`src/rtl/grid_scan_counter.sv`:
```
// Raster-order lattice coordinate generator for the LBM streaming/collision pipeline.
// Emits {Cell_idx, Row, Col} under a Valid/Enable handshake and counts completed sweeps.
module grid_scan_counter #(
  parameter int unsigned GRID_W      = 16,
  parameter int unsigned GRID_H      = 16,
  parameter int unsigned IDX_WIDTH   = $clog2(GRID_W * GRID_H),
  parameter int unsigned ROW_WIDTH   = $clog2(GRID_H),
  parameter int unsigned COL_WIDTH   = $clog2(GRID_W),
  parameter int unsigned SWEEP_WIDTH = 8
) (
  input  logic                   Clk,
  input  logic                   Reset,
  input  logic                   Start,
  input  logic                   Stop,
  input  logic                   Dir,
  input  logic                   Continuous,
  input  logic                   Enable,
  output logic [IDX_WIDTH-1:0]   Cell_idx,
  output logic [ROW_WIDTH-1:0]   Row,
  output logic [COL_WIDTH-1:0]   Col,
  output logic                   Valid,
  output logic                   Row_first,
  output logic                   Row_last,
  output logic                   Done,
  output logic                   Busy,
  output logic [SWEEP_WIDTH-1:0] Sweep_count
);

  localparam logic [IDX_WIDTH-1:0] IDX_LAST = IDX_WIDTH'(GRID_W * GRID_H - 1);
  localparam logic [ROW_WIDTH-1:0] ROW_LAST = ROW_WIDTH'(GRID_H - 1);
  localparam logic [COL_WIDTH-1:0] COL_LAST = COL_WIDTH'(GRID_W - 1);

  typedef enum logic {IDLE = 1'b0, SCAN = 1'b1} state_t;

  state_t                 state_q, state_d;
  logic                   dir_q, cont_q;
  logic                   start_go, accept, at_last, sweep_end, load_dir;
  logic [IDX_WIDTH-1:0]   first_idx, step_idx;
  logic [ROW_WIDTH-1:0]   first_row, step_row;
  logic [COL_WIDTH-1:0]   first_col, step_col;

  assign start_go  = (state_q == IDLE) && Start && !Stop;
  assign accept    = (state_q == SCAN) && Enable;
  assign at_last   = dir_q ? (Cell_idx == '0) : (Cell_idx == IDX_LAST);
  assign sweep_end = accept && at_last && !Stop;
  // A fresh Start takes its direction from the pin; a continuous wrap reuses the latched one.
  assign load_dir  = (state_q == IDLE) ? Dir : dir_q;

  // State register
  always_ff @(posedge Clk) begin
    if (Reset) state_q <= IDLE;
    else       state_q <= state_d;
  end

  // Next-state logic
  always_comb begin
    state_d = state_q;
    case (state_q)
      IDLE: if (start_go) state_d = SCAN;
      SCAN: begin
        if (Stop)                       state_d = IDLE;
        else if (sweep_end && !cont_q)  state_d = IDLE;
      end
      default: state_d = IDLE;
    endcase
  end

  // First cell of a sweep and the successor of the current cell
  always_comb begin
    first_idx = load_dir ? IDX_LAST : '0;
    first_row = load_dir ? ROW_LAST : '0;
    first_col = load_dir ? COL_LAST : '0;
    step_idx  = Cell_idx;
    step_row  = Row;
    step_col  = Col;
    if (!dir_q) begin
      step_idx = Cell_idx + IDX_WIDTH'(1);
      if (Col == COL_LAST) begin
        step_col = '0;
        step_row = Row + ROW_WIDTH'(1);
      end else begin
        step_col = Col + COL_WIDTH'(1);
      end
    end else begin
      step_idx = Cell_idx - IDX_WIDTH'(1);
      if (Col == '0) begin
        step_col = COL_LAST;
        step_row = Row - ROW_WIDTH'(1);
      end else begin
        step_col = Col - COL_WIDTH'(1);
      end
    end
  end

  // Registered coordinates, status and sweep counter
  always_ff @(posedge Clk) begin
    if (Reset) begin
      Cell_idx    <= '0;
      Row         <= '0;
      Col         <= '0;
      Done        <= 1'b0;
      Busy        <= 1'b0;
      Sweep_count <= '0;
      dir_q       <= 1'b0;
      cont_q      <= 1'b0;
    end else begin
      Done <= 1'b0;
      Busy <= (state_d == SCAN);
      if (start_go) begin
        dir_q       <= Dir;
        cont_q      <= Continuous;
        Sweep_count <= '0;
        Cell_idx    <= first_idx;
        Row         <= first_row;
        Col         <= first_col;
      end else if (accept && !Stop) begin
        if (at_last) begin
          Done        <= 1'b1;
          Sweep_count <= Sweep_count + SWEEP_WIDTH'(1);
          if (cont_q) begin
            Cell_idx <= first_idx;
            Row      <= first_row;
            Col      <= first_col;
          end
        end else begin
          Cell_idx <= step_idx;
          Row      <= step_row;
          Col      <= step_col;
        end
      end
    end
  end

  // Combinational handshake and row-boundary flags
  always_comb begin
    Valid     = (state_q == SCAN);
    Row_first = dir_q ? (Col == COL_LAST) : (Col == '0);
    Row_last  = dir_q ? (Col == '0) : (Col == COL_LAST);
  end

endmodule

```
`config.mk`:
```
export PLATFORM = ihp-sg13g2
export DESIGN_NAME = grid_scan_counter
export DESIGN_NICKNAME = d
export VERILOG_FILES = /design/src/rtl/grid_scan_counter.sv
export SDC_FILE = /design/constraint.sdc
export NUM_CORES = 1
export LEC_CHECK = 0
export BUFFER_PORTS_ARGS = -buffer_cell sg13g2_buf_4
export CORE_MARGIN = 20
export CORE_UTILIZATION = 40
export CTS_BUF_LIST = sg13g2_buf_2
export CTS_CLUSTER_DIAMETER = 80
export DETAILED_ROUTE_END_ITERATION = 8
export SYNTH_ARGS = -nofsm -noshare
export SYNTH_HDL_FRONTEND = slang
export SYNTH_SLANG_ARGS = --single-unit
```
`constraint.sdc`:
```
create_clock -name Clk -period 1.5 [get_ports Clk]
set_input_delay 0.3 -clock Clk [delete_from_list [all_inputs] [get_ports Clk]]
set_output_delay 0.3 -clock Clk [all_outputs]
set_load 0.01 [all_outputs]
```
# After elaboration in Yosys (flattened, before gate mapping)
# Index checks and enable logic that the tools add are counted.
dict set report totals {
  regBits 28
  output_inout_bits 29
}
dict set report classes {
  addsub 7
  eq_ne 4
  n_mux 29
  bitwise 2
  reduce_logical 18
}
# cell count
set ops {}
lappend ops {{$mux W4} 14}
lappend ops {{$mux W8} 6}
lappend ops {{$add A8 B1 Y8 const B} 2}
lappend ops {{$add A4 B1 Y4 const B} 2}
lappend ops {{$eq A8 B8 Y1 const B} 1}
lappend ops {{$logic_not A8 Y1} 1}
lappend ops {{$mux W1} 8}
lappend ops {{$sub A4 B1 Y4 const B} 2}
lappend ops {{$sub A8 B1 Y8 const B} 1}
lappend ops {{$logic_and A1 B1 Y1} 7}
lappend ops {{$eq A4 B4 Y1 const B} 1}
lappend ops {{$logic_not A4 Y1} 1}
lappend ops {{$ne A4 B1 Y1 const B} 1}
lappend ops {{$reduce_and A2 Y1} 2}
lappend ops {{$reduce_and A4 Y1} 1}
lappend ops {{$reduce_bool A4 Y1} 1}
lappend ops {{$ne A3 B3 Y1 const B} 1}
lappend ops {{$reduce_or A3 Y1} 1}
lappend ops {{$logic_not A1 Y1} 2}
lappend ops {{$not A1 Y1} 2}
lappend ops {{$pmux W1 S2} 1}
lappend ops {{$reduce_bool A2 Y1} 1}
lappend ops {{$reduce_or A2 Y1} 1}

# Logic depth before layout (Yosys ltp)
# Gate-level depths: netlist of run 1.
dict set report logic_depth {
  word_depth 8
  mapped_depth 9
  depth_no_buf 6
}

# Least setup slack after synthesis of run 1
# OpenSTA, ideal clock, no wires.
dict set report synth_path {
  path_kind {register -> register}
  from {reg Cell_idx[1]}
  to {reg Cell_idx[7]}
  setup_time_ns 0.138
  arrival_ns 1.227
  required_ns 1.362
  path_slack_ns 0.135
  path_stages_with_launch 9
  n_path_buf 2
  cell_sequence {dfrbpq_1 > nand4_1 > or4_1 > buf_1 > nand3_1 > and2_1 > buf_2 > o21ai_1 > a221oi_1}
}
dict set report synth_between {
  elab_chain_len 5
}
# element line_no
set synth_rtl {}
lappend synth_rtl {{start: declaration} 18} ;# output logic [IDX_WIDTH-1:0] Cell_idx,
lappend synth_rtl {{start signal: assignment} 113} ;# Cell_idx <= first_idx;
lappend synth_rtl {{start signal: assignment} 121} ;# Cell_idx <= first_idx;
lappend synth_rtl {{start signal: assignment} 126} ;# Cell_idx <= step_idx;
lappend synth_rtl {{$add A8 B1 Y8 (tied with other cells)} 77} ;# step_idx = Cell_idx + IDX_WIDTH'(1);
lappend synth_rtl {{$mux W8 or $mux W1 (tied branches)} {76, 44}}
lappend synth_rtl {{$mux W8} 117} ;# if (at_last) begin
lappend synth_rtl {{$mux W8} 116} ;# end else if (accept && !Stop) begin
lappend synth_rtl {{$mux W8} 109} ;# if (start_go) begin
# Several ways; a longest one is shown, not always the timed one. The select of a mux whose other input is x is not followed.
# A chain may end at the register's enable or synchronous reset.

# Final worst setup path of run 1
dict set report layout_path {
  from {reg dir_q}
  to {out Row_first}
}
dict set report layout_between {
  elab_chain_len 1
}
# element line_no
set layout_rtl {}
lappend layout_rtl {{start: declaration} 36} ;# logic dir_q, cont_q;
lappend layout_rtl {{start signal: assignment} 110} ;# dir_q <= Dir;
lappend layout_rtl {{$mux W1} 137} ;# Row_first = dir_q ? (Col == COL_LAST) : (Col == '0);
lappend layout_rtl {{end: declaration} 22} ;# output logic Row_first,
# No other way between the ends.

==> results of run 1 <==
-- state kept, by name, summed over array words and instances, names as in the netlist --
signal	count
Cell_idx	8
dir_q	1
Row	4
Col	4
Busy	1
Sweep_count	8
Done	1
cont_q	1
-- timing repair --
action | 4_1_cts | 5_1_grt
endpoints found under the setup margin | 1 | 14
setup buffers | 0 | 3
pin swaps | 0 | 2
gates resized for setup | 1 | 5
-- Yosys cell counts --
cell / count
nor3_2: 1
nor2b_1: 4
dfrbpq_1: 28
o21ai_1: 21
or3_2: 1
nand2_1: 19
buf_2: 2
nor4_1: 7
nand3b_1: 1
and3_1: 3
mux2_1: 2
nand4_1: 4
or2_1: 3
nand3_1: 8
nor4_2: 1
or4_1: 2
buf_8: 1
buf_4: 1
a221oi_1: 8
and4_1: 2
xor2_1: 4
nor2_1: 26
xnor2_1: 11
nor3_1: 11
nand2b_1: 5
a21o_1: 7
and2_1: 6
buf_1: 7
tiehi: 1
a21oi_1: 14
inv_1: 14
a22oi_1: 2
-- through the flow --
stage               instance area, sq um  utilization, %  total power (uW)  hold slack, ns
floorplan                           3500               -              1240           0.296
global placement                    4070            51.6              1340           0.316
detailed placement                  4070            51.6              1340           0.315
CTS                                 4120            52.2              1560           0.203
global route                        4150            52.6              1610           0.188
finish                              4150            52.6              1550           0.217
-- cell type report --
class	count	share of cell area [%]
clock buffers	5	1.09
flip-flops and latches	28	33.1
inverters	14	1.84
multi-input cells	173	42.0
repair buffers	60	17.0
tie cells	28	4.90
-- kinds of logic (layout without fill, tap and decap cells) --
kind of cell	Yosys count	after routing
buf+inv	25	79
compound gates	52	52
xor+xnor	15	15
other cells	1	28
simple gates	104	104
flops	28	28
mux	2	2
-- per-layer routing --
| metal | global-route usage (%) | routed length [um] | vias to the layer above |
|---|---|---|---|
| Metal2 | 13.3 | 3590 | 763 |
| Metal1 | - | - | 954 |
| Metal4 | 0 | 83 | 0 |
| Metal5 | 0 | 0 | - |
| Metal3 | 8.17 | 2880 | 16 |
-- worst reg2reg max path, delay by kind of cell (launching register included) --
family	cells	stage delay, ns
AND/OR/NAND/NOR	4	0.61
buffers and inverters	2	0.27
flip-flops	1	0.23
AO/OA/AOI/OAI	2	0.13
-- final timing paths --
check / startpoint / end
max: dir_q / Row_first
min: Stop / Busy
max reg2reg: Cell_idx[4] / Row[2]
min reg2reg: Sweep_count[7] / Sweep_count[7]
-- where the power goes --
group / internal (uW) / switching [uW]
registers: 1050 / 31.6
logic: 116 / 128
clock network: 67.6 / 157
total: 1230 / 317
==> flow_metrics.tcl, run 1 <==
set metrics [dict create \
    finalWorstSetupSlack_ns 0.0987 \
    regArea_sq_um 1380 \
    whs_path_depth 2 \
    hold_class "in2reg" \
    ant_nets 0 \
    cp_num_cells 5 \
    cp.arrival_ns 1.10 \
    well_tap_count 0 \
    finalSetupViolCount 0 \
    drv_cap 0 \
    chipHeight_um 131 \
    wire_per_inst_um 21.3 \
    cts_tree "built" \
    rows 23 \
    ys_types 32 \
    synth-simple-area-share_pct 28.6 \
    die_w_um 131 \
    critPathSlowestCell "dfrbpq_1" \
    cts_buffers 5 \
    powerDensity_nw_per_um2 372 \
    ys_seq_area_share_pct 41.5 \
    muxShareOfSynthArea_pct 1.10 \
    dr.pass1.iters 4 \
    netlist_area_sq_um 3300 \
    core_area_sq_um 7890 \
    crit_buf_inv 4 \
    ctsHoldBuffers 0 \
    gr-total-overflow 0 \
    r2r_cells 8 \
    netlist.area_leader.share_pct 41.5 \
    drv_fanout 0 \
    cp_top_family "buffers and inverters" \
    n_antenna_cell 0 \
    rrSetupSlack_ns 0.11 \
    finClkSkew_ns 0.00752 \
    fill_cells 485 \
    worst_ep_required_time_ns 1.20 \
    clock_latency_ns 0.21 \
    ys_seq_elements 28 \
    fin_crit_sh_pct 93.4 \
    drc_errors 0 \
    final_common_cell "buf_4" \
    die_area_sq_um 17100 \
    final_cell_mix "buf_4, tiehi, dfrbpq_1, nor2_1" \
    cp_common_cell "buf_4" \
    syn2layout_area_growth_pct 25.6 \
    grt_pass1_vias 1703 \
    grt_pass1_wl_um 10100 \
    start_util_pct 41.9 \
    nets 317 \
    drive_gt1_share_pct 16.2 \
    cp_cell_sequence "buf_1 -> buf_4 -> inv_1 -> mux2_1 -> buf_4" \
    worstSetupEndpointType "output pin" \
    outcome "completed" \
    clockBufferDepth 2 \
    multi_input_area_sq_um 1740 \
    syn_area_per_cell_sq_um 14.6 \
    setup_tns_ns 0 \
    critPathMaxStageDelay_ns 0.23 \
    io_pins 36 \
    synth_comb_area_leader "simple AND/OR/NAND/NOR gates" \
    synth_xor_xnor_area_share_pct 6.59 \
    drt_wl_total_um 6560 \
    cts_root_buffer "buf_2" \
    slew_viol_final 0 \
    dp.cells 300 \
    criticalPathCategory "reg2out" \
    viasPerCell 5.63 \
    relSlewSlack_pct 90.4 \
    finalHoldViolations 0 \
    synth-compound-area-share_pct 16.5 \
    htree_levels 2 \
    pre_cts_slack_ns 0.0476 \
    synthCells 227 \
    portBuffers 35 \
    antenna_found_initial 0 \
    dr.first_iter.drc_count 71 \
    crit_fanout 8 \
    clkTransAtPathRegs_ns 0.08 \
    dr_total_vias 1733 \
    leakage_uw 0.249 \
    max_freq_mhz 714 \
    ir_drop_mv 3.17 \
    min_period_ns 1.40 \
    ys.warnings.count 1 \
    grt_start_max_net_pins 9 \
    cts.sinks 28 \
    tightest_slew_ns 0.240 \
    dpl.hpwl_um 5230 \
    grt_setup_unrepaired "false" \
    grt_usage_pct 5.20 \
    startpoint_type "flip-flop" \
    gp_congestion 0.491 \
    ys_top_cells_by_area "dfrbpq_1, o21ai_1, nor2_1" \
    post_layout_nonfiller_instances 308 \
    yosys.area.top_type "dfrbpq_1" \
]
No activity file was read; power rests on OpenSTA's default activity.
==> run 2, diff against run 1 <==
ABC_AREA = 1   (was not set)
==> flow_metrics.tcl, run 2 <==
set metrics [dict create \
    outcome "completed" \
    fill_cells 490 \
    ant_nets 0 \
    ys_top_cells_by_area "dfrbpq_1, nand2_1, o21ai_1" \
    ctsHoldBuffers 0 \
    whs_ns 0.235 \
    gr-total-overflow 0 \
    gp_congestion 0.488 \
    ys.warnings.count 1 \
    yosysMostFrequentCell "nand2_1" \
    yosys.area.top_type "dfrbpq_1" \
    crit_end "Row_last" \
    start_util_pct 42.7 \
    dr.first_iter.drc_count 86 \
    nets 335 \
    chipHeight_um 132 \
    drv_fanout 0 \
    drc_errors 0 \
    drv_cap 0 \
    dr_total_vias 1715 \
    leakage_uw 0.254 \
    worstSetupEndpointType "output pin" \
    ys_types 29 \
    io_pins 36 \
    core_area_sq_um 7970 \
    ys_seq_elements 28 \
    worst_ep_required_time_ns 1.20 \
    netlist_area_sq_um 3410 \
    dpl.hpwl_um 5250 \
    grt_setup_unrepaired "false" \
    pre_cts_slack_ns 0.155 \
    r2r_cells 10 \
    startpoint_type "flip-flop" \
    syn_area_per_cell_sq_um 13.5 \
    drive_gt1_share_pct 20.9 \
    htree_levels 2 \
    min_period_ns 1.36 \
    cp.arrival_ns 1.06 \
    cts.sinks 28 \
    wire_per_inst_um 19.8 \
    clock_latency_ns 0.21 \
    finalHoldViolations 0 \
    cts_buffers 5 \
    drt_wl_total_um 6460 \
    cts_tree "built" \
    grt_pass1_wl_um 10800 \
    final_cell_mix "nand2_1, buf_4, o21ai_1, tiehi, dfrbpq_1" \
    rrSetupSlack_ns 0.15 \
    grt_start_max_net_pins 9 \
    synth_common_cells "nand2_1, o21ai_1, dfrbpq_1" \
    rows 23 \
    cts_root_buffer "buf_2" \
    syn2layout_area_growth_pct 22.3 \
    max_freq_mhz 735 \
    grt_pass1_vias 1792 \
    criticalPathCategory "reg2out" \
    worstSetupStartpoint "dir_q" \
    die_w_um 132 \
    r2r-end "Cell_idx[5]" \
    clkTransAtPathRegs_ns 0.09 \
    finalWorstSetupSlack_ns 0.139 \
    relSlewSlack_pct 89.9 \
    die_area_sq_um 17500 \
    n_antenna_cell 0 \
    well_tap_count 0 \
    antenna_found_initial 0 \
    crit-reg2reg-launch "dir_q" \
    ir_drop_mv 2.12 \
    dr.pass1.iters 4 \
    clockBufferDepth 2 \
    viasPerCell 5.26 \
    powerDensity_nw_per_um2 373 \
    netlist.area_leader.share_pct 40.3 \
    portBuffers 35 \
    fin_crit_sh_pct 90.7 \
    final_core_util_pct 52.3 \
    reg_top3 "Cell_idx x8, Sweep_count x8" \
    hold_class "in2reg" \
    finClkSkew_ns 0.0152 \
    setup_tns_ns 0 \
    crit_fanout 6 \
    finalSetupViolCount 0 \
    tightest_slew_ns 0.252 \
    synthCells 252 \
    slew_viol_final 0 \
    grt_usage_pct 5.40 \
    ys_seq_area_share_pct 40.3 \
    synth_flop_cell "dfrbpq_1" \
    final_common_cell "nand2_1" \
]
## run 2: cells by family (layout without fill, tap and decap cells)
group                  after synthesis  count (layout)  synth area share, %
AND/OR/NAND/NOR                    115             115                 29.4
other                                1              28                0.213
flip-flops                          28              28                 40.3
AO/OA/AOI/OAI                       52              52                 14.0
XOR/XNOR                            18              18                 7.67
buffers and inverters               38              85                 8.41
## run 2: worst min path at each step
| stage | startpoint | to | slack, ns | cells after the start |
|---|---|---|---|---|
| floorplan | cont_q | cont_q | 0.28 | 2 |
| global placement | Sweep_count[4] | Sweep_count[4] | 0.30 | 2 |
| detailed placement | cont_q | Busy | 0.30 | 2 |
| CTS | Reset | Done | 0.22 | 2 |
| global route | Reset | Done | 0.21 | 2 |
| finish | Reset | Done | 0.23 | 2 |
## run 2: area by class of cell
cell class,instances,area (sq um),area share [%]
clock buffers,5,45.4,1.09
inverters,31,192,4.62
multi-input cells,185,1740,41.8
flip-flops and latches,28,1370,33.0
tie cells,28,203,4.88
repair buffers,49,610,14.6
## run 2: timing repair
action                     4_1_cts  5_1_grt
resized for setup                0        1
setup buffers                    0        0
hold endpoints to repair         0        0
setup endpoints to repair        0        5
## run 2: critical path, cell delays in order (launching register included)
cell      delay [ns]
dfrbpq_2        0.26
buf_1           0.14
buf_1           0.15
nand2_1         0.08
o21ai_1         0.05
inv_1           0.08
buf_4           0.09
## run 2: where the power goes
| group | total [uW] | internal [uW] | switching [uW] |
|---|---|---|---|
| Combinational | 266 | 118 | 147 |
| Sequential | 1070 | 1040 | 28.0 |
| Clock | 216 | 67.5 | 148 |
## run 2: stage by stage
| stage | area, sq um | instances | power (uW) |
|---|---|---|---|
| finish | 4170 | 326 | 1550 |
| CTS | 4160 | 326 | 1570 |
| detailed placement | 4120 | 321 | 1360 |
| global route | 4170 | 326 | 1630 |
| global placement | 4120 | 321 | 1360 |
| floorplan | 3600 | 279 | 1260 |
## run 2: routing by layer
layer | vias up | wire length (um) | GRT usage (%)
Metal3 | 29 | 2750 | 8.46
Metal1 | 956 | - | -
Metal2 | 727 | 3550 | 13.8
Metal4 | 3 | 146 | 0
Metal5 | - | 10 | 0
==> run 3, diff against run 2 <==
CORE_UTILIZATION = 30   (was 40)
SKIP_CTS_REPAIR_TIMING = 1   (was not set)
==> flow_metrics.tcl, run 3 (same netlist as run 2, synthesis figures left out) <==
set metrics [dict create \
    cts.sinks 28 \
    clock_latency_ns 0.22 \
    criticalPathCategory "reg2out" \
    min_period_ns 1.37 \
    viasPerCell 5.33 \
    worstSetupEndpointType "output pin" \
    well_tap_count 0 \
    drive_gt1_share_pct 21.3 \
    die_area_sq_um 21500 \
    chipHeight_um 147 \
    portBuffers 35 \
    placed_area_sq_um 4140 \
    syn2layout_area_growth_pct 23.0 \
    cts_tree "built" \
    io_pins 36 \
    core_area_sq_um 10800 \
    drt_wl_total_um 6770 \
    finClkSkew_ns 0.0156 \
    sequentialPowerShare_pct 68.0 \
    p_sw_uw 337 \
    finalHoldViolations 0 \
    ir_drop_mv 7.67 \
    critPathSlowestCell "dfrbpq_2" \
    fin_crit_sh_pct 91.3 \
    wl_metal4_um 215 \
    nets 338 \
    clockBufferDepth 2 \
    powerDensity_nw_per_um2 374 \
    cts_root_buffer "buf_2" \
    rows 27 \
    tightest_slew_ns 0.220 \
    drc_errors 0 \
    drv_cap 0 \
    grt_usage_pct 4.26 \
    dr.first_iter.drc_count 79 \
    startpoint_type "flip-flop" \
    cp.arrival_ns 1.07 \
    post_layout_nonfiller_instances 329 \
    stdcell_area_sq_um 4190 \
    dpl.hpwl_um 5680 \
    cp_cell_sequence "buf_2 -> buf_2 -> nand2_1 -> o21ai_1 -> inv_1 -> buf_4" \
    drv_fanout 0 \
    leakage_uw 0.429 \
    grt_setup_unrepaired "false" \
    hold_class "in2reg" \
    power_frac_clock_pct 14.4 \
    crit_fanout 8 \
    cts_buffers 5 \
    gp_congestion 0.510 \
    worst_ep_required_time_ns 1.20 \
    critPathMaxStageDelay_ns 0.25 \
    grt_pass1_wl_um 10400 \
    grt_pass1_vias 1696 \
    n_antenna_cell 0 \
    htree_levels 2 \
    clkTransAtPathRegs_ns 0.09 \
    finalSetupViolCount 0 \
    grt_start_max_net_pins 9 \
    dr_total_vias 1752 \
    ant_nets 0 \
    dr.pass1.iters 4 \
    max_freq_mhz 730 \
    cp_common_cell "buf_2" \
    start_util_pct 31.5 \
    dp.cells 324 \
    slew_viol_final 0 \
    reg_top3 "Cell_idx x8, Sweep_count x8" \
    wire_per_inst_um 20.6 \
    gr-total-overflow 0 \
    final_cell_mix "nand2_1, buf_4, o21ai_1, tiehi, dfrbpq_1" \
    antenna_found_initial 0 \
    relSlewSlack_pct 91.2 \
    wl_metal2_um 3690 \
    outcome "completed" \
    p_int_uw 1230 \
    p_sw_share_pct 21.5 \
    wl_metal3_um 2870 \
    final_common_cell "nand2_1" \
    power_frac_comb_pct 17.6 \
    die_w_um 147 \
]
run 3: cell types whose count changed in the layout (fill, tap and decap cells not counted):
cell,delta
buf_2,+2
buf_1,+1
run 3: layout make-up:
class,count,area [sq um]
inverter,31,192
clock buffer,5,45.4
tie,28,203
sequential,28,1370
timing repair buffer,52,635
multi-input combinational,185,1740
fill,715,6640
run 3: critical path, delay by kind of cell (launching register included):
kind / cells / cell delay (ns)
buffers and inverters: 4 / 0.48
AOI/OAI and AO/OA: 1 / 0.05
and+or+nand+nor: 1 / 0.07
DFF: 1 / 0.25
run 3: per-stage QoR:
step           utilization (%)  power, uW  hold slack [ns]  setup TNS (ns)  setup WS (ns)
5_1_grt                   38.7       1640            0.211               0         0.0176
3_3_place_gp              38.2       1360            0.303               0          0.185
2_1_floorplan                -       1260            0.280               0          0.364
4_1_cts                   38.7       1590            0.221         -0.0893        -0.0655
3_5_place_dp              38.2       1370            0.304               0          0.142
6_report                  38.7       1570            0.235               0          0.130
run 3: layer usage:
layer   global-route usage (%)  vias up  share of wire [%]
Metal3                    6.72       33                 42
Metal4                       0        0                3.2
Metal5                       0        -                  0
Metal1                       -      961                  -
Metal2                    10.8      758                 54
run 3: worst paths after layout:
kind	slack, ns	to	depth (start not counted)	startpoint
worst max-delay path	0.13	Row_last	6	dir_q
worst min-delay path	0.23	Done	2	Reset
worst max register to register	0.16	Cell_idx[6]	10	dir_q
worst min register to register	0.32	Busy	2	cont_q
run 3: power groups by stage:
| stage | clock network (uW) | logic, uW | registers, uW |
|---|---|---|---|
| 2_1_floorplan | 0 | 168 | 1090 |
| 3_3_place_gp | 0 | 275 | 1090 |
| 3_5_place_dp | 0 | 276 | 1090 |
| 4_1_cts | 244 | 277 | 1060 |
| 5_1_grt | 267 | 306 | 1070 |
| 6_report | 226 | 275 | 1070 |
